==> src/rtl/bcd_pkg.sv <==
// bcd_pkg: shared segment constants, FSM state encoding and preset clamp for the BCD countdown timer.
package bcd_pkg;

    localparam logic [6:0] SEG_0       = 7'b1000000;
    localparam logic [6:0] SEG_1       = 7'b1111001;
    localparam logic [6:0] SEG_2       = 7'b0100100;
    localparam logic [6:0] SEG_3       = 7'b0110000;
    localparam logic [6:0] SEG_4       = 7'b0011001;
    localparam logic [6:0] SEG_5       = 7'b0010010;
    localparam logic [6:0] SEG_6       = 7'b0000010;
    localparam logic [6:0] SEG_7       = 7'b1111000;
    localparam logic [6:0] SEG_8       = 7'b0000000;
    localparam logic [6:0] SEG_9       = 7'b0010000;
    localparam logic [6:0] SEG_DEFAULT = 7'b0000000;

    typedef enum logic [1:0] {
        IDLE = 2'd0,
        RUN  = 2'd1,
        DONE = 2'd2
    } state_t;

    function automatic logic [3:0] clamp_digit(input logic [3:0] i_d);
        return (i_d > 4'd9) ? 4'd9 : i_d;
    endfunction

    function automatic logic [11:0] clamp_bcd(input logic [11:0] i_p);
        return {clamp_digit(i_p[11:8]), clamp_digit(i_p[7:4]), clamp_digit(i_p[3:0])};
    endfunction

endpackage

==> src/rtl/seg7_enc.sv <==
// seg7_enc: one BCD digit to active-low 7-segment pattern, bit order g..a.
module seg7_enc
    import bcd_pkg::*;
(
    input  logic [3:0] i_bcd,
    output logic [6:0] o_seg
);

    always_comb begin
        case (i_bcd)
            4'd0:    o_seg = SEG_0;
            4'd1:    o_seg = SEG_1;
            4'd2:    o_seg = SEG_2;
            4'd3:    o_seg = SEG_3;
            4'd4:    o_seg = SEG_4;
            4'd5:    o_seg = SEG_5;
            4'd6:    o_seg = SEG_6;
            4'd7:    o_seg = SEG_7;
            4'd8:    o_seg = SEG_8;
            4'd9:    o_seg = SEG_9;
            default: o_seg = SEG_DEFAULT;
        endcase
    end

endmodule

==> src/rtl/bcd3_down_counter.sv <==
// bcd3_down_counter: 3-digit BCD countdown timer with prescaler, terminal flag and 7-segment outputs.
// Define AUTO_RELOAD_EN to reload the last preset at terminal count instead of stopping.
module bcd3_down_counter
    import bcd_pkg::*;
#(
    parameter int DIV = 25000000,
    parameter int CW  = 27
) (
    input  logic        clk,
    input  logic        rst,
    input  logic        en,
    input  logic        load,
    input  logic [11:0] preset,
    output logic [6:0]  SG_0,
    output logic [6:0]  SG_1,
    output logic [6:0]  SG_2,
    output logic        d
);

    state_t          r_state, w_state_nxt;
    logic [11:0]     r_q, w_q_nxt;
    logic [CW-1:0]   r_cnt, w_cnt_nxt;
    logic            r_d, w_d_nxt;
    logic [11:0]     w_clamped, w_dec;
    logic            w_tick, w_b1, w_b2;

    assign w_clamped = clamp_bcd(preset);
    assign w_tick    = (r_cnt == CW'(DIV - 1));

    // Ripple-borrow BCD decrement; hundreds cannot underflow since RUN leaves at 000
    assign w_b1  = (r_q[3:0] == 4'd0);
    assign w_b2  = w_b1 && (r_q[7:4] == 4'd0);
    assign w_dec = {w_b2 ? r_q[11:8] - 4'd1 : r_q[11:8],
                    w_b1 ? ((r_q[7:4] == 4'd0) ? 4'd9 : r_q[7:4] - 4'd1) : r_q[7:4],
                    w_b1 ? 4'd9 : r_q[3:0] - 4'd1};

`ifdef AUTO_RELOAD_EN
    logic [11:0] r_preset;

    always_ff @(posedge clk or posedge rst) begin
        if (rst)
            r_preset <= '0;
        else if (load)
            r_preset <= w_clamped;
    end
`endif

    always_comb begin
        w_state_nxt = r_state;
        w_q_nxt     = r_q;
        w_d_nxt     = r_d;
        w_cnt_nxt   = r_cnt;
`ifdef AUTO_RELOAD_EN
        if (r_state == RUN)
            w_d_nxt = 1'b0;
`endif
        if (load) begin
            w_cnt_nxt   = '0;
            w_q_nxt     = w_clamped;
            w_state_nxt = (w_clamped == 12'h000) ? DONE : RUN;
            w_d_nxt     = (w_clamped == 12'h000);
        end else if (r_state == RUN && en) begin
            w_cnt_nxt = w_tick ? '0 : r_cnt + CW'(1);
            if (w_tick) begin
                if (w_dec == 12'h000) begin
`ifdef AUTO_RELOAD_EN
                    w_q_nxt     = r_preset;
`else
                    w_q_nxt     = 12'h000;
                    w_state_nxt = DONE;
`endif
                    w_d_nxt     = 1'b1;
                end else begin
                    w_q_nxt = w_dec;
                end
            end
        end
    end

    always_ff @(posedge clk or posedge rst) begin
        if (rst) begin
            r_state <= IDLE;
            r_q     <= '0;
            r_cnt   <= '0;
            r_d     <= 1'b0;
        end else begin
            r_state <= w_state_nxt;
            r_q     <= w_q_nxt;
            r_cnt   <= w_cnt_nxt;
            r_d     <= w_d_nxt;
        end
    end

    assign d = r_d;

    seg7_enc u_seg0 (.i_bcd(r_q[3:0]),  .o_seg(SG_0));
    seg7_enc u_seg1 (.i_bcd(r_q[7:4]),  .o_seg(SG_1));
    seg7_enc u_seg2 (.i_bcd(r_q[11:8]), .o_seg(SG_2));

endmodule

==> config.mk <==
export PLATFORM = ihp-sg13g2
export DESIGN_NAME = bcd3_down_counter
export DESIGN_NICKNAME = d
export VERILOG_FILES = /design/src/rtl/bcd_pkg.sv /design/src/rtl/seg7_enc.sv /design/src/rtl/bcd3_down_counter.sv
export SDC_FILE = /design/constraint.sdc
export NUM_CORES = 1
export LEC_CHECK = 0
export BUFFER_PORTS_ARGS = -buffer_cell sg13g2_buf_2
export CAP_MARGIN = 20
export CORE_ASPECT_RATIO = 2
export CORE_MARGIN = 25
export CORE_UTILIZATION = 45
export CTS_CLUSTER_DIAMETER = 40
export DETAILED_ROUTE_END_ITERATION = 8
export HOLD_SLACK_MARGIN = 0.12
export PLACE_DENSITY = 0.67
export SETUP_SLACK_MARGIN = 0.1
export SYNTH_ARGS = -nofsm -noshare
export SYNTH_HDL_FRONTEND = slang
export SYNTH_SLANG_ARGS = --single-unit
export TNS_END_PERCENT = 5
==> constraint.sdc <==
create_clock -name clk -period 1.34 [get_ports clk]
set_input_delay 0.201 -clock clk [delete_from_list [all_inputs] [get_ports clk]]
set_output_delay 0.201 -clock clk [all_outputs]
set_load 0.02 [all_outputs]
==> ihp-sg13g2_excerpts/config.mk <==
# From ihp-sg13g2/config.mk (excerpt)
# The design's config.mk overrides what is set with ?=.
export DONT_USE_CELLS += \
sg13g2_lgcp_1 \
sg13g2_sighold \
sg13g2_slgcp_1 \
sg13g2_dfrbp_2
export MIN_ROUTING_LAYER    ?= Metal2
export MAX_ROUTING_LAYER    ?= Metal5
==> ihp-sg13g2_excerpts/tech.lef <==
# From ihp-sg13g2/lef/sg13g2_tech.lef (excerpt)
LAYER Metal2
  TYPE ROUTING ;
  DIRECTION VERTICAL ;
  PITCH 0.48 ;
  WIDTH 0.20 ;
END Metal2
LAYER Metal3
  TYPE ROUTING ;
  DIRECTION HORIZONTAL ;
  PITCH 0.42 ;
  WIDTH 0.20 ;
END Metal3
LAYER Metal4
  TYPE ROUTING ;
  DIRECTION VERTICAL ;
  PITCH 0.48 ;
  WIDTH 0.20 ;
END Metal4
LAYER Metal5
  TYPE ROUTING ;
  DIRECTION HORIZONTAL ;
  PITCH 0.42 ;
  WIDTH 0.20 ;
END Metal5
# From ihp-sg13g2/lef/sg13g2_stdcell.lef (excerpt)
SITE CoreSite
  CLASS CORE ;
  SIZE 0.48 BY 3.78 ;
END CoreSite
==> ihp-sg13g2_excerpts/setRC.tcl <==
# From ihp-sg13g2/setRC.tcl (excerpt)
# kohm/um and pF/um, for estimates until the routed wires are extracted.
set_layer_rc -layer Metal2 -resistance 2.53519E-03 -capacitance 1.69121E-04
set_layer_rc -layer Metal3 -resistance 1.54329E-03 -capacitance 1.82832E-04
set_layer_rc -layer Metal4 -resistance 6.31424E-04 -capacitance 1.66454E-04
set_layer_rc -layer Metal5 -resistance 6.84051E-04 -capacitance 8.57431E-05
set_wire_rc -signal -resistance 2.07259E-03 -capacitance 1.73072E-04
set_wire_rc -clock -resistance 2.48603E-03 -capacitance 1.44812E-04
==> ihp-sg13g2_excerpts/cells.lib <==
/* An excerpt, not the whole library; the values are those that the flow read. Cells: for some kinds
   of gate, the type with the most instances after synthesis (run 1). Some cells of the worst setup
   path after synthesis (run 1) are included. Some of that path's arcs have their delay table, with
   only the index points near the path's slews and loads. Of an arc's conditions, only those that
   set its delay on the path are kept. Everything else is left out. */
/* ihp-sg13g2/lib/sg13g2_stdcell_typ_1p20V_25C.lib */
library (sg13g2_stdcell_typ_1p20V_25C) {
  delay_model : table_lookup;
  capacitive_load_unit (1,pf);
  leakage_power_unit : "1pW";
  time_unit : "1ns";
  voltage_unit : "1V";
  input_threshold_pct_fall : 50;
  input_threshold_pct_rise : 50;
  nom_temperature : 25;
  nom_voltage : 1.2;
  output_threshold_pct_fall : 50;
  output_threshold_pct_rise : 50;
  slew_lower_threshold_pct_fall : 20;
  slew_lower_threshold_pct_rise : 20;
  slew_upper_threshold_pct_fall : 80;
  slew_upper_threshold_pct_rise : 80;
  operating_conditions (sg13g2_stdcell_typ_1p20V_25C) {
    process : 1;
    temperature : 25;
    voltage : 1.2;
  }
  lu_table_template (TIMING_DELAY_7x7ds1) {
    variable_1 : input_net_transition;
    variable_2 : total_output_net_capacitance;
  }
  cell (sg13g2_buf_4) {
    area : 14.5152;
    pin (X) {
      direction : "output";
      function : "A";
      max_capacitance : 1.2;
      timing () {
        related_pin : "A";
        timing_sense : positive_unate;
        timing_type : combinational;
        cell_fall (TIMING_DELAY_7x7ds1) {
          index_1 ("0.0186, 0.0966");
          index_2 ("0.001, 0.0936");
          values ( \
            "0.0624446, 0.126646", \
            "0.0998451, 0.165055" \
          );
        }
      }
    }
    pin (A) {
      direction : "input";
      capacitance : 0.00370215;
    }
  }
  cell (sg13g2_dfrbpq_1) {
    area : 48.9888;
    cell_leakage_power : 510.516;
    pin (Q) {
      direction : "output";
      function : "IQ";
      max_capacitance : 0.3;
      timing () {
        related_pin : "CLK";
        timing_sense : non_unate;
        timing_type : rising_edge;
        cell_rise (TIMING_DELAY_7x7ds1) {
          index_1 ("0.0186, 0.0966, 0.174");
          index_2 ("0.001, 0.0234, 0.039");
          values ( \
            "0.156312, 0.221556, 0.264872", \
            "0.193883, 0.259702, 0.303134", \
            "0.219552, 0.28525, 0.328671" \
          );
        }
      }
    }
    pin (CLK) {
      direction : "input";
      capacitance : 0.00276968;
    }
    pin (D) {
      direction : "input";
      capacitance : 0.00141962;
    }
    pin (RESET_B) {
      direction : "input";
      capacitance : 0.00508666;
    }
    ff (IQ,IQN) {
      clear : "RESET_B'";
      clocked_on : "CLK";
      next_state : "D";
    }
  }
  cell (sg13g2_mux2_1) {
    area : 18.144;
    pin (X) {
      direction : "output";
      function : "(!S*A0)+(S*A1)";
      max_capacitance : 0.3;
      timing () {
        related_pin : "S";
        timing_sense : negative_unate;
        timing_type : combinational;
        when : "(A0 * !A1)";
        cell_fall (TIMING_DELAY_7x7ds1) {
          index_1 ("0.174, 0.3294");
          index_2 ("0.001, 0.0234");
          values ( \
            "0.193266, 0.259153", \
            "0.223782, 0.289763" \
          );
        }
      }
    }
    pin (A0) {
      direction : "input";
      capacitance : 0.00278055;
    }
    pin (A1) {
      direction : "input";
      capacitance : 0.00288461;
    }
    pin (S) {
      direction : "input";
      capacitance : 0.00505031;
    }
  }
  cell (sg13g2_nand2_1) {
    area : 7.2576;
    cell_leakage_power : 81.2456;
    pin (Y) {
      direction : "output";
      function : "!(A*B)";
      max_capacitance : 0.3;
    }
    pin (A) {
      direction : "input";
      capacitance : 0.00288593;
    }
    pin (B) {
      direction : "input";
      capacitance : 0.00297812;
    }
  }
  cell (sg13g2_nand2b_1) {
    area : 9.072;
    pin (Y) {
      direction : "output";
      function : "!(!A_N*B)";
      max_capacitance : 0.3;
      timing () {
        related_pin : "A_N";
        timing_sense : positive_unate;
        timing_type : combinational;
        cell_fall (TIMING_DELAY_7x7ds1) {
          index_1 ("0.0186, 0.0966");
          index_2 ("0.001, 0.0234, 0.039");
          values ( \
            "0.0626503, 0.158686, 0.222765", \
            "0.0948581, 0.191487, 0.25572" \
          );
        }
      }
    }
    pin (A_N) {
      direction : "input";
      capacitance : 0.00224218;
    }
    pin (B) {
      direction : "input";
      capacitance : 0.00302537;
    }
  }
  cell (sg13g2_nand4_1) {
    area : 10.8864;
    pin (Y) {
      direction : "output";
      function : "!(A*B*C*D)";
      max_capacitance : 0.3;
      timing () {
        related_pin : "C";
        timing_sense : negative_unate;
        timing_type : combinational;
        cell_fall (TIMING_DELAY_7x7ds1) {
          index_1 ("0.0186, 0.0966");
          index_2 ("0.001, 0.0234");
          values ( \
            "0.0791897, 0.257114", \
            "0.10484, 0.287102" \
          );
        }
      }
    }
    pin (A) {
      direction : "input";
      capacitance : 0.00287103;
    }
    pin (B) {
      direction : "input";
      capacitance : 0.00301034;
    }
    pin (C) {
      direction : "input";
      capacitance : 0.00302907;
    }
    pin (D) {
      direction : "input";
      capacitance : 0.00299934;
    }
  }
  cell (sg13g2_nor2_1) {
    area : 7.2576;
    cell_leakage_power : 82.9235;
    pin (Y) {
      direction : "output";
      function : "!(A+B)";
      max_capacitance : 0.3;
    }
    pin (A) {
      direction : "input";
      capacitance : 0.00304068;
    }
    pin (B) {
      direction : "input";
      capacitance : 0.00291906;
    }
  }
  cell (sg13g2_nor4_2) {
    area : 21.7728;
    pin (Y) {
      direction : "output";
      function : "!(A+B+C+D)";
      max_capacitance : 0.6;
      timing () {
        related_pin : "A";
        timing_sense : negative_unate;
        timing_type : combinational;
        cell_rise (TIMING_DELAY_7x7ds1) {
          index_1 ("0.0186, 0.0966");
          index_2 ("0.001, 0.0468, 0.078");
          values ( \
            "0.111204, 0.386114, 0.570494", \
            "0.13666, 0.41212, 0.597162" \
          );
        }
      }
    }
    pin (A) {
      direction : "input";
      capacitance : 0.00575888;
    }
    pin (B) {
      direction : "input";
      capacitance : 0.00571716;
    }
    pin (C) {
      direction : "input";
      capacitance : 0.00567206;
    }
    pin (D) {
      direction : "input";
      capacitance : 0.00553397;
    }
  }
  cell (sg13g2_or4_1) {
    area : 14.5152;
    pin (X) {
      direction : "output";
      function : "(A+B+C+D)";
      max_capacitance : 0.3;
      timing () {
        related_pin : "C";
        timing_sense : positive_unate;
        timing_type : combinational;
        cell_fall (TIMING_DELAY_7x7ds1) {
          index_1 ("0.174, 0.3294");
          index_2 ("0.001, 0.0234");
          values ( \
            "0.213231, 0.301363", \
            "0.247228, 0.338341" \
          );
        }
      }
    }
    pin (A) {
      direction : "input";
      capacitance : 0.00258785;
    }
    pin (B) {
      direction : "input";
      capacitance : 0.00249715;
    }
    pin (C) {
      direction : "input";
      capacitance : 0.00246439;
    }
    pin (D) {
      direction : "input";
      capacitance : 0.00238229;
    }
  }
}
=== Word level (Yosys, flattened, before mapping) ===
Memory sizes are Yosys's and may differ from the RTL's.
Cells that the tools add are included.

* Add/sub/neg operators: 4
* Order comparisons: 3
* Eq/ne operators: 2
* Multiplexer cells: 23
* Reductions and logical operators: 11

{| class="wikitable"
|+ Operators by type and width
! kind !! count
|-
| $mux 27 || 3
|-
| $mux 12 || 4
|-
| $mux 4 || 7
|-
| $add 27x1->27 const B || 1
|-
| $eq 27x25->1 const B || 1
|-
| $logic_not 12->1 || 2
|-
| $gt 4x4->1 const B || 3
|-
| $sub 4x1->4 const B || 3
|-
| $mux 2 || 5
|-
| $logic_not 4->1 || 2
|-
| $reduce_bool 2->1 || 3
|-
| $mux 1 || 4
|-
| $reduce_and 3->1 || 1
|-
| $eq 2x1->1 const B || 1
|-
| $logic_and 1x1->1 || 2
|-
| $reduce_and 2->1 || 1
|}

* Flip-flop bits (word level): 42
* ROM bits: 336
* Output and inout bits: 22
* Logic and storage cells: 50
* Memories kept: 3

{| class="wikitable"
|+ Memory list
! name !! depth !! bits a word !! read ports !! clocked after Yosys merged registers in !! write ports !! line !! source
|-
| (name not given) || 16 || 7 || 1 || 0 || 0 || seg7_enc.sv:10 || <nowiki>case (i_bcd)</nowiki>
|-
| (name not given) || 16 || 7 || 1 || 0 || 0 || seg7_enc.sv:10 ||
|-
| (name not given) || 16 || 7 || 1 || 0 || 0 || seg7_enc.sv:10 ||
|}

=== Logic depth before layout (Yosys ltp) ===
Gate-level depths: netlist (run 1).

* Depth in word-level cells: 8
* Depth in mapped cells: 8

=== Hierarchy ===
From an unflattened synthesis (run 1), not the netlist that was laid out.

* Cells, all modules: 341
* Area total of the unflattened synthesis: 5,027.6 um2

{| class="wikitable"
|+ Modules (own cells, without submodules)
! module !! times used !! cells each !! area an instance (um2) !! seq. area each (um2)
|-
| bcd3_down_counter || 1 || 278 || 4,430.7 || 2,008.5
|-
| seg7_enc at u_seg0 ... || 2 || 21 || 188.7 || 0.0
|-
| seg7_enc at u_seg2 || 1 || 21 || 219.5 || 0.0
|}

=== Worst setup path after synthesis (run 1) ===
No wires, ideal clock.

* Path kind: flip-flop to flip-flop
* Start: reg r_cnt[11]
* End: reg r_q[6]
* Setup time: 0.120 ns
* Data arrival time: 1.203 ns
* Data required time: 1.220 ns
* Slack: 0.017 ns
* Cell stages (with the launch flop): 7
* Buffers on the path: 1
* Cells stage by stage: dfrbpq_1 -> nand4_1 -> or4_1 -> buf_4 -> nor4_2 -> mux2_1 -> nand2b_1

* Cells in the longest elaborated chain, start to end: 3

{| class="wikitable"
|+ Ends and longest elaborated chain
! item !! line !! source
|-
| from (decl) || bcd3_down_counter.sv:22 || <nowiki>logic [CW-1:0] r_cnt, w_cnt_nxt;</nowiki>
|-
| from (signal assigned) || bcd3_down_counter.sv:89 || <nowiki>r_cnt <= w_cnt_nxt;</nowiki>
|-
| $eq 27x25->1 || bcd3_down_counter.sv:28 || <nowiki>assign w_tick = (r_cnt == CW'(DIV - 1));</nowiki>
|-
| $reduce_bool 2->1 (no source line) || - ||
|-
| $reduce_and 2->1 (no source line) || - ||
|-
| to (signal assigned) || bcd3_down_counter.sv:88 || <nowiki>r_q <= w_q_nxt;</nowiki>
|-
| to (decl) || bcd3_down_counter.sv:21 || <nowiki>logic [11:0] r_q, w_q_nxt;</nowiki>
|}

Every way passes these cells.
A chain may end at the register's enable or synchronous reset.

=== Worst setup path after layout (run 1) ===
* Start: reg r_cnt[11]
* End: reg r_q[8]

The elaborated chain is that of the path after synthesis.

=== Use of the excerpt's cells after synthesis (run 1) ===
{| class="wikitable"
|+ Cells by type
! library cell !! count !! total area (um2)
|-
| nor2_1 || 52 || 377.4
|-
| dfrbpq_1 || 41 || 2,008.5
|-
| nand2_1 || 23 || 166.9
|-
| nand4_1 || 18 || 196.0
|-
| nand2b_1 || 14 || 127.0
|-
| or4_1 || 4 || 58.1
|-
| nor4_2 || 3 || 65.3
|-
| mux2_1 || 3 || 54.4
|-
| buf_4 || 3 || 43.5
|-
| other types (22) || 199 || 2,031.8
|-
| total || 360 || 5,129.0
|}

=== Worst setup path after synthesis (run 1), arc by arc ===
No wires, ideal clock.

* Path kind: flip-flop to flip-flop
* Clock arrival at the launching flip-flop: 0.0000 ns

{| class="wikitable"
|+ Arcs
! library cell !! timing arc !! transitions !! input transition (ns) !! output load (pF) !! cell delay (ns) !! output arrival (ns)
|-
| dfrbpq_1 || CLK to Q || rise to rise || 0.0000 || 0.0179 || 0.1964 || 0.1964
|-
| nand4_1 || C to Y || rise to fall || 0.0819 || 0.0143 || 0.2075 || 0.4039
|-
| or4_1 || C to X || fall to fall || 0.1914 || 0.0036 || 0.2271 || 0.6310
|-
| buf_4 || A to X || fall to fall || 0.0458 || 0.0293 || 0.0952 || 0.7262
|-
| nor4_2 || A to Y || fall to rise || 0.0377 || 0.0155 || 0.2045 || 0.9307
|-
| mux2_1 || S to X || rise to fall || 0.1976 || 0.0022 || 0.2015 || 1.1321
|-
| nand2b_1 || A_N to Y || fall to fall || 0.0336 || 0.0014 || 0.0707 || 1.2028
|}

* Data arrival time: 1.2028 ns
* Data required time: 1.2197 ns
* Slack: 0.0168 ns

==> impl_metrics.ini, run 1 <==
[logic_synthesis]
synth_top_area_frac = 0.392
syn_area_sq_mm = 0.00513
ys.flop_type = dfrbpq_1
ys_top_cells_by_area = dfrbpq_1 39%, nor2_1 7.4%, xor2_1 6.2%
seq_area_frac_synth = 0.392
synth_area_leader_cell = dfrbpq_1
avgSynthCellArea_sq_um = 14.2
netlist_top_cells_count = 52 x nor2_1, 41 x dfrbpq_1, 23 x nand2_1
synthCells = 360
synth_nets = 376
synth-seq-cells = 41
yosysMostFrequentCell = nor2_1
ys_warn_count = 1
synthDistinctLibCells = 31

[setup_path]
crit_slowest_cell = or4_1
path_delay_family = simple AND/OR/NAND/NOR gates
path_class = flop to flop
path_max_fanout = 6
cp_data_arrival_time_ps = 1390
cp.required_ps = 1390
cp-end-kind = flop
worstPathCellList = nand4_1 -> or4_1 -> buf_4 -> nor4_2 -> buf_2 -> nand2b_1 -> nand3_1
path_buf_inv = 2
start_kind = flop
cpPeakStageDelay_ps = 280

[cells_and_area]
syn2layout_area_growth_pct = 21.5
nets = 474
num_antenna_cells = 0
drive_gt1_frac = 0.201
final_util = 0.565

[detailed_routing]
first_iter_violations = 134
wire_per_inst_um = 25.5
via_per_inst = 6.17
drt_first_pass_iters = 4
metal2_length_um = 7010
wl_um = 11800
wl_metal3_um = 3720
drc = 0
dr_wl_metal4_um = 1100
vias = 2856
drt.antenna.violating_nets = 0

[sta]
setup_viol = 0
drv_fanout = 0
clock_skew_ps = 3.10
fin_crit_sh = 0.998
relSlewSlack = 0.852
drv_slew = 0
fin_crit_ps = 1340
worst_pin_slew_ps = 372
fmax_mhz = 748
setup_tns_ps = 0
rsz0062_at_grt = true
hold_violations = 0

[clock_network]
insertion_delay_ps = 180
cts.path.max_buffers = 2
cts-hold-fix-buffers = 0
cts.sinks = 41
numCtsBuffers = 9
clkTransAtPathRegs_ps = 30
cts.htree.levels = 3
cts_tree = done
cts_root_buf = buf_8

[grt]
grt_first_pass_wirelength_um = 19000
grt_pass1_vias = 2696
grt_max_degree = 9
grt_overflow_total = 0
antenna_found_initial = 0
track_usage = 0.0688

[die]
row_count = 39
num_tap_cells = 0
core_sq_mm = 0.0110
fp.dieW_um = 125
die_area_sq_mm = 0.0252
die_y_um = 201
top_level_ports = 38
initial_core_util = 0.465

[place]
post-dp-hpwl_um = 9470
globalplace.congestion = 0.517
numPortBuffers = 37

[power_and_ir_drop]
powerDensity_mw_per_mm2 = 486
ir_drop_v = 0.00517
power_mw = 3.03
p_leak_nw = 323

[status]
outcome = complete, no violations

[flow_run]
drv_cap = 0

[min_path]
hold_path_class = input pin to flop
==> metal layers <==
layer / up-vias / GRT usage / part of all wire
Metal1: 1467 / - / -
Metal4: 0 / 0.00656 / 0.093
Metal3: 131 / 0.0718 / 0.31
Metal2: 1258 / 0.217 / 0.59
Metal5: - / 0 / 0
==> registers in the layout (all words and copies together) (netlist names) <==
signal,count
r_cnt,27
r_q,12
r_state,2
==> per-stage QoR <==
| step | hold slack [ps] | setup slack [ps] | cell area (sq um) | std cells |
|---|---|---|---|---|
| finish | 216 | 2.99 | 6230 | 463 |
| global route | 212 | -118 | 6230 | 463 |
| CTS | 209 | 0.590 | 6170 | 461 |
| detailed placement | 296 | -76.5 | 5810 | 445 |
| global placement | 298 | -102 | 5810 | 445 |
| floorplan | 274 | 54.6 | 5130 | 360 |
==> logic make-up (layout without fill, tap and decap cells) <==
family,after synthesis,after routing,share of synthesized area
AND/OR/NAND/NOR,199,199,0.358
buffers and inverters,42,145,0.0647
multiplexers,3,3,0.0106
flip-flops,41,41,0.392
AO/OA/AOI/OAI,41,41,0.0788
XOR/XNOR,34,34,0.0962
==> cells in the final DEF (no fill, tap or decap), types with 14 or more instances in the layout <==
master,instances
xor2_1,22
buf_2,55
nor3_1,14
dfrbpq_1,36
inv_1,24
nand3_1,17
nand2_1,22
buf_1,49
nand2b_1,14
nor2_1,49
nand4_1,18
a21oi_1,15
==> final timing paths <==
path | slack [ps] | cells past startpoint | to | start
min in group asynchronous | 400 | 2 | r_cnt[15] | rst
hold / removal | 220 | 2 | r_cnt[15] | load
hold reg to reg | 300 | 2 | r_cnt[22] | r_cnt[22]
setup reg to reg | 3 | 7 | r_q[8] | r_cnt[11]
setup / recovery | 3 | 7 | r_q[8] | r_cnt[11]
max in group asynchronous | 640 | 4 | r_q[5] | rst
==> report_power, final <==
part / switching, mW / total [mW] / internal, mW
Clock: 0.344 / 0.853 / 0.509
Sequential: 0.0360 / 1.74 / 1.70
Combinational: 0.256 / 0.438 / 0.182
Total: 0.636 / 3.03 / 2.39
==> area by class of cell <==
cell class | instances | area, sq um
Clock buffer | 9 | 212
Clock inverter | 7 | 38.1
Fill cell | 666 | 4810
Inverter | 17 | 92.5
Multi-Input combinational cell | 277 | 2870
Sequential cell | 41 | 2020
Timing Repair Buffer | 112 | 998
==> timing repair <==
item / in CTS / in global routing
pin swaps: 10 / 16
gates resized for setup: 22 / 14
endpoints found under the setup margin: 35 / 36
setup buffers: 0 / 2
(Power assumes the default switching activity.)
==> run 2, diff against run 1 <==
- CORE_MARGIN: 25 -> not set
==> run 2 against run 1 <==
- the flow now finishes with violations (negative setup slack)
- setup slack lost 6.7 ps
- final cell count grew 0.86%
- total power grew 0.76%
- non-clock buffer count grew 4
- cell area grew 1.9%
- sequential power is essentially flat
- routed wire length shrank 2.0%
- register-to-register slack is essentially flat
==> impl_metrics.ini, run 2 (synthesized netlist as in run 1, its figures left out) <==
[cells_and_area]
largest_register_ff_count = 27
final_area_sq_mm = 0.00635
nets = 478
reg_top3 = r_cnt: 27 flops, r_q: 12 flops, r_state: 2 flops
syn2layout_area_growth_pct = 23.8
nFillCells = 647
drive_gt1_frac = 0.218
mostFrequentLayoutCell = buf_2
layout_common_cells = 53 x buf_2, 50 x nor2_1, 50 x buf_1
top_register = r_cnt
num_antenna_cells = 0

[sta]
fin_crit_sh = 1.00
drv_slew = 0
relSlewSlack = 0.867
holdWs_ps = 215
worst_pin_slew_ps = 334
clock_skew_ps = 2.72
hold_violations = 0
setup_viol = 1
worst_slack_ps = -3.69
drv_fanout = 0
rsz0062_at_grt = true
fin_crit_ps = 1340
fmax_mhz = 744

[die]
die_area_sq_mm = 0.0206
num_tap_cells = 0
fp.dieW_um = 110
core_sq_mm = 0.0110
die_y_um = 186
row_count = 39
top_level_ports = 38
initial_core_util = 0.465

[clock_network]
clkTransAtPathRegs_ps = 30
numCtsBuffers = 9
insertion_delay_ps = 170
cts_root_buf = buf_8
cts.path.max_buffers = 2
cts.sinks = 41
cts_tree = done
cts.htree.levels = 3

[detailed_routing]
wire_per_inst_um = 24.8
drt.antenna.violating_nets = 0
metal2_length_um = 7150
dr_wl_metal4_um = 821
via_per_inst = 6.33
wl_metal3_um = 3610
vias = 2957
drt_first_pass_iters = 4
drc = 0
first_iter_violations = 230
wl_um = 11600

[grt]
track_usage = 0.0811
grt_overflow_total = 0
grt_max_degree = 9
antenna_found_initial = 0
grt_first_pass_wirelength_um = 18200
grt_pass1_vias = 2745

[power_and_ir_drop]
ir_drop_v = 0.00561
p_leak_nw = 320
power_mw = 3.05
powerDensity_mw_per_mm2 = 481

[setup_path]
r2r_cells = 7
regToRegEndpoint = r_q[6]
reg2reg_from = r_cnt[0]
path_class = flop to flop
start_kind = flop
cp-end-kind = flop
cp_data_arrival_time_ps = 1400
cp.required_ps = 1400
path_max_fanout = 4
r2r_slack_ps = -4

[min_path]
min_to = r_q[3]
hold_path_startpoint = preset[3]
hold-path-cell-count = 3
hold_path_class = input pin to flop

[place]
pre_cts_ws_ps = -76.9
postPlaceCellArea_sq_mm = 0.00584
post-dp-hpwl_um = 9300
globalplace.congestion = 0.526
numPortBuffers = 37

[status]
outcome = finished with violations
violations = negative setup slack

[flow_run]
drv_cap = 0
run 2: worst max-delay path by stage:
stage / from / endpoint / slack (ps)
6_report: r_cnt[0] / r_q[6] / -4
5_1_grt: r_cnt[0] / r_q[6] / -70
4_1_cts: r_cnt[1] / r_q[6] / -30
3_5_place_dp: r_cnt[3] / r_q[8] / -80
3_3_place_gp: r_cnt[3] / r_q[11] / -6
2_1_floorplan: r_cnt[11] / r_cnt[21] / 50
run 2: power by group:
group          total, mW  switching, mW  internal, mW
logic              0.461          0.261         0.200
registers           1.74         0.0358          1.70
clock network      0.850          0.341         0.509
run 2: metal layers:
| layer | part of all wire | GRT usage |
|---|---|---|
| Metal5 | 0 | 0 |
| Metal4 | 0.071 | 0.00596 |
| Metal3 | 0.31 | 0.0886 |
| Metal2 | 0.62 | 0.255 |
run 2: critical path, stage by stage, from the launching register on:
cell,delay (ps)
dfrbpq_1,180
nand4_1,110
buf_2,110
or4_1,260
buf_2,120
nor4_2,160
mux2_1,220
nand2b_1,80
run 2: area by class of cell:
class | instances | area, sq um | area share
sequential | 41 | 2020 | 0.319
clock buffer | 9 | 212 | 0.0334
timing repair buffer | 116 | 1100 | 0.173
clock inverter | 7 | 38.1 | 0.00600
inverter | 17 | 92.5 | 0.0146
multi-input combinational | 277 | 2880 | 0.454
run 2: repair_timing:
action	CTS	global route
hold buffers	0	0
resized for setup	12	33
setup endpoints to repair	36	40
pin swaps	15	22
setup buffers	1	4
run 2: stage by stage:
step           instances   util  setup TNS (ps)
2_1_floorplan        360      -               0
3_3_place_gp         446  0.529           -6.15
3_5_place_dp         446  0.529            -305
4_1_cts              463  0.557           -63.0
5_1_grt              467  0.575            -379
6_report             467  0.575           -3.69
==> run 3, diff against run 2 <==
--- a/config.mk
+++ b/config.mk
@@ -15,4 +15,5 @@
 export PLACE_DENSITY = 0.67
 export SETUP_SLACK_MARGIN = 0.1
+export SLEW_MARGIN = 20
 export SYNTH_ARGS = -nofsm -noshare
 export SYNTH_HDL_FRONTEND = slang
==> constraint.sdc (replaced) <==
create_clock -name clk -period 1.34 [get_ports clk]
set_input_delay 0 -clock clk [delete_from_list [all_inputs] [get_ports clk]]
set_output_delay 0 -clock clk [all_outputs]
set_load 0.02 [all_outputs]
==> run 3 against run 2 <==
- the run now ends clean
- clock power shrank 0.7%
- die area did not move
- worst hold slack got worse by 60 ps
==> impl_metrics.ini, run 3 (synthesized netlist as in run 1, its figures left out) <==
[place]
numPortBuffers = 37
globalplace.congestion = 0.518
dp.cells = 437
post-dp-hpwl_um = 9240

[flow_run]
drv_cap = 0

[sta]
fmax_mhz = 757
drv_fanout = 0
relSlewSlack = 0.866
fin_crit_sh = 0.986
drv_slew = 0
fin_crit_ps = 1320
clock_skew_ps = 2.51
worst_pin_slew_ps = 336
rsz0062_at_grt = true
setup_viol = 0
hold_violations = 0

[clock_network]
insertion_delay_ps = 170
cts_root_buf = buf_8
numCtsBuffers = 9
cts.sinks = 41
clkTransAtPathRegs_ps = 30
cts.htree.levels = 3
cts.path.max_buffers = 2
cts_tree = done

[setup_path]
start_kind = flop
worstPathCellList = nand4_1 -> or4_1 -> buf_4 -> nor4_2 -> mux2_1 -> nand2b_1
cp.required_ps = 1390
path_delay_family = simple AND/OR/NAND/NOR gates
cp-end-kind = flop
path_class = flop to flop
path_max_fanout = 6
cp_data_arrival_time_ps = 1370
r2r_slack_ps = 20
path_buf_inv = 1
cpPeakStageDelay_ps = 300
crit_slowest_cell = or4_1

[grt]
grt_overflow_total = 0
grt_pass1_vias = 2784
track_usage = 0.0822
grt_max_degree = 9
grt_first_pass_wirelength_um = 18100
antenna_found_initial = 0

[cells_and_area]
nets = 482
final_util = 0.574
nFillCells = 659
layout_common_cells = 52 x nor2_1, 52 x buf_1, 48 x buf_2
drive_gt1_frac = 0.168
num_antenna_cells = 0
top_register = r_cnt
syn2layout_area_growth_pct = 23.5
fin_cells = 471
reg_top3 = r_cnt: 27 flops, r_q: 12 flops, r_state: 2 flops
register_area_sq_mm = 0.00202
multi_input_area_sq_mm = 0.00284
largest_register_ff_count = 27

[detailed_routing]
wl_um = 11700
metal2_length_um = 7080
wl_metal3_um = 3650
first_iter_violations = 186
drc = 0
dr_wl_metal4_um = 977
via_per_inst = 6.29
top_layer = Metal5
wire_per_inst_um = 24.9
vias = 2961
drt.antenna.violating_nets = 0
drt_first_pass_iters = 4

[die]
num_tap_cells = 0
die_area_sq_mm = 0.0206
core_sq_mm = 0.0110
fp.dieW_um = 110
row_count = 39
top_level_ports = 38
die_y_um = 186
initial_core_util = 0.465

[min_path]
hold_path_class = input pin to flop

[status]
outcome = complete, no violations

[power_and_ir_drop]
powerDensity_mw_per_mm2 = 478
p_leak_nw = 318
ir_drop_v = 0.00686
run 3: path summary, 6_finish.rpt:
check,startpoint,endpoint,cells after the start
max,r_cnt[0],r_q[6],6
min,preset[8],r_q[8],4
min in group asynchronous,rst,r_q[10],2
max reg2reg,r_cnt[0],r_q[6],6
min reg2reg,r_cnt[14],r_cnt[14],2
max in group asynchronous,rst,r_cnt[11],4
run 3: layer usage:
layer | up-vias | GRT usage
Metal1 | 1487 | -
Metal2 | 1337 | 0.257
Metal3 | 135 | 0.0881
Metal4 | 2 | 0.0100
Metal5 | - | 0
run 3: cell type report:
cell class              instances  share of cell area
clock buffers                   9              0.0335
clock inverters                 7             0.00601
inverters                      17              0.0146
multi-input cells             277               0.448
flip-flops and latches         41               0.318
repair buffers                120               0.179
run 3: power by group:
part | internal, mW | switching [mW] | total (mW)
Sequential | 1.70 | 0.0332 | 1.73
Clock | 0.509 | 0.335 | 0.844
Combinational | 0.191 | 0.257 | 0.448
Total | 2.40 | 0.625 | 3.03
run 3: what timing repair did:
item,4_1_cts,5_1_grt
setup endpoints to repair,27,33
pin swaps,12,14
setup buffers,0,5
hold endpoints to repair,14,0
hold buffers,13,0
resized for setup,10,13
cloned,0,0
run 3: worst reg2reg max path: stages (launching register included):
cell      delay [ps]
dfrbpq_2         190
nand4_1          150
or4_1            300
buf_4            130
nor4_2           140
mux2_1           210
nand2b_1          90
run 3: metrics by stage:
| step | area (sq um) | total power [mW] | setup slack, ps | setup TNS [ps] | hold WS (ps) |
|---|---|---|---|---|---|
| floorplan | 5130 | 2.01 | 54.6 | 0 | 95.6 |
| global placement | 5730 | 2.16 | 14.5 | 0 | 192 |
| detailed placement | 5730 | 2.17 | -14.2 | -20.4 | 193 |
| CTS | 6240 | 3.04 | 22.5 | 0 | 148 |
| global route | 6340 | 3.13 | -79.0 | -718 | 173 |
| finish | 6340 | 3.03 | 19.3 | 0 | 155 |
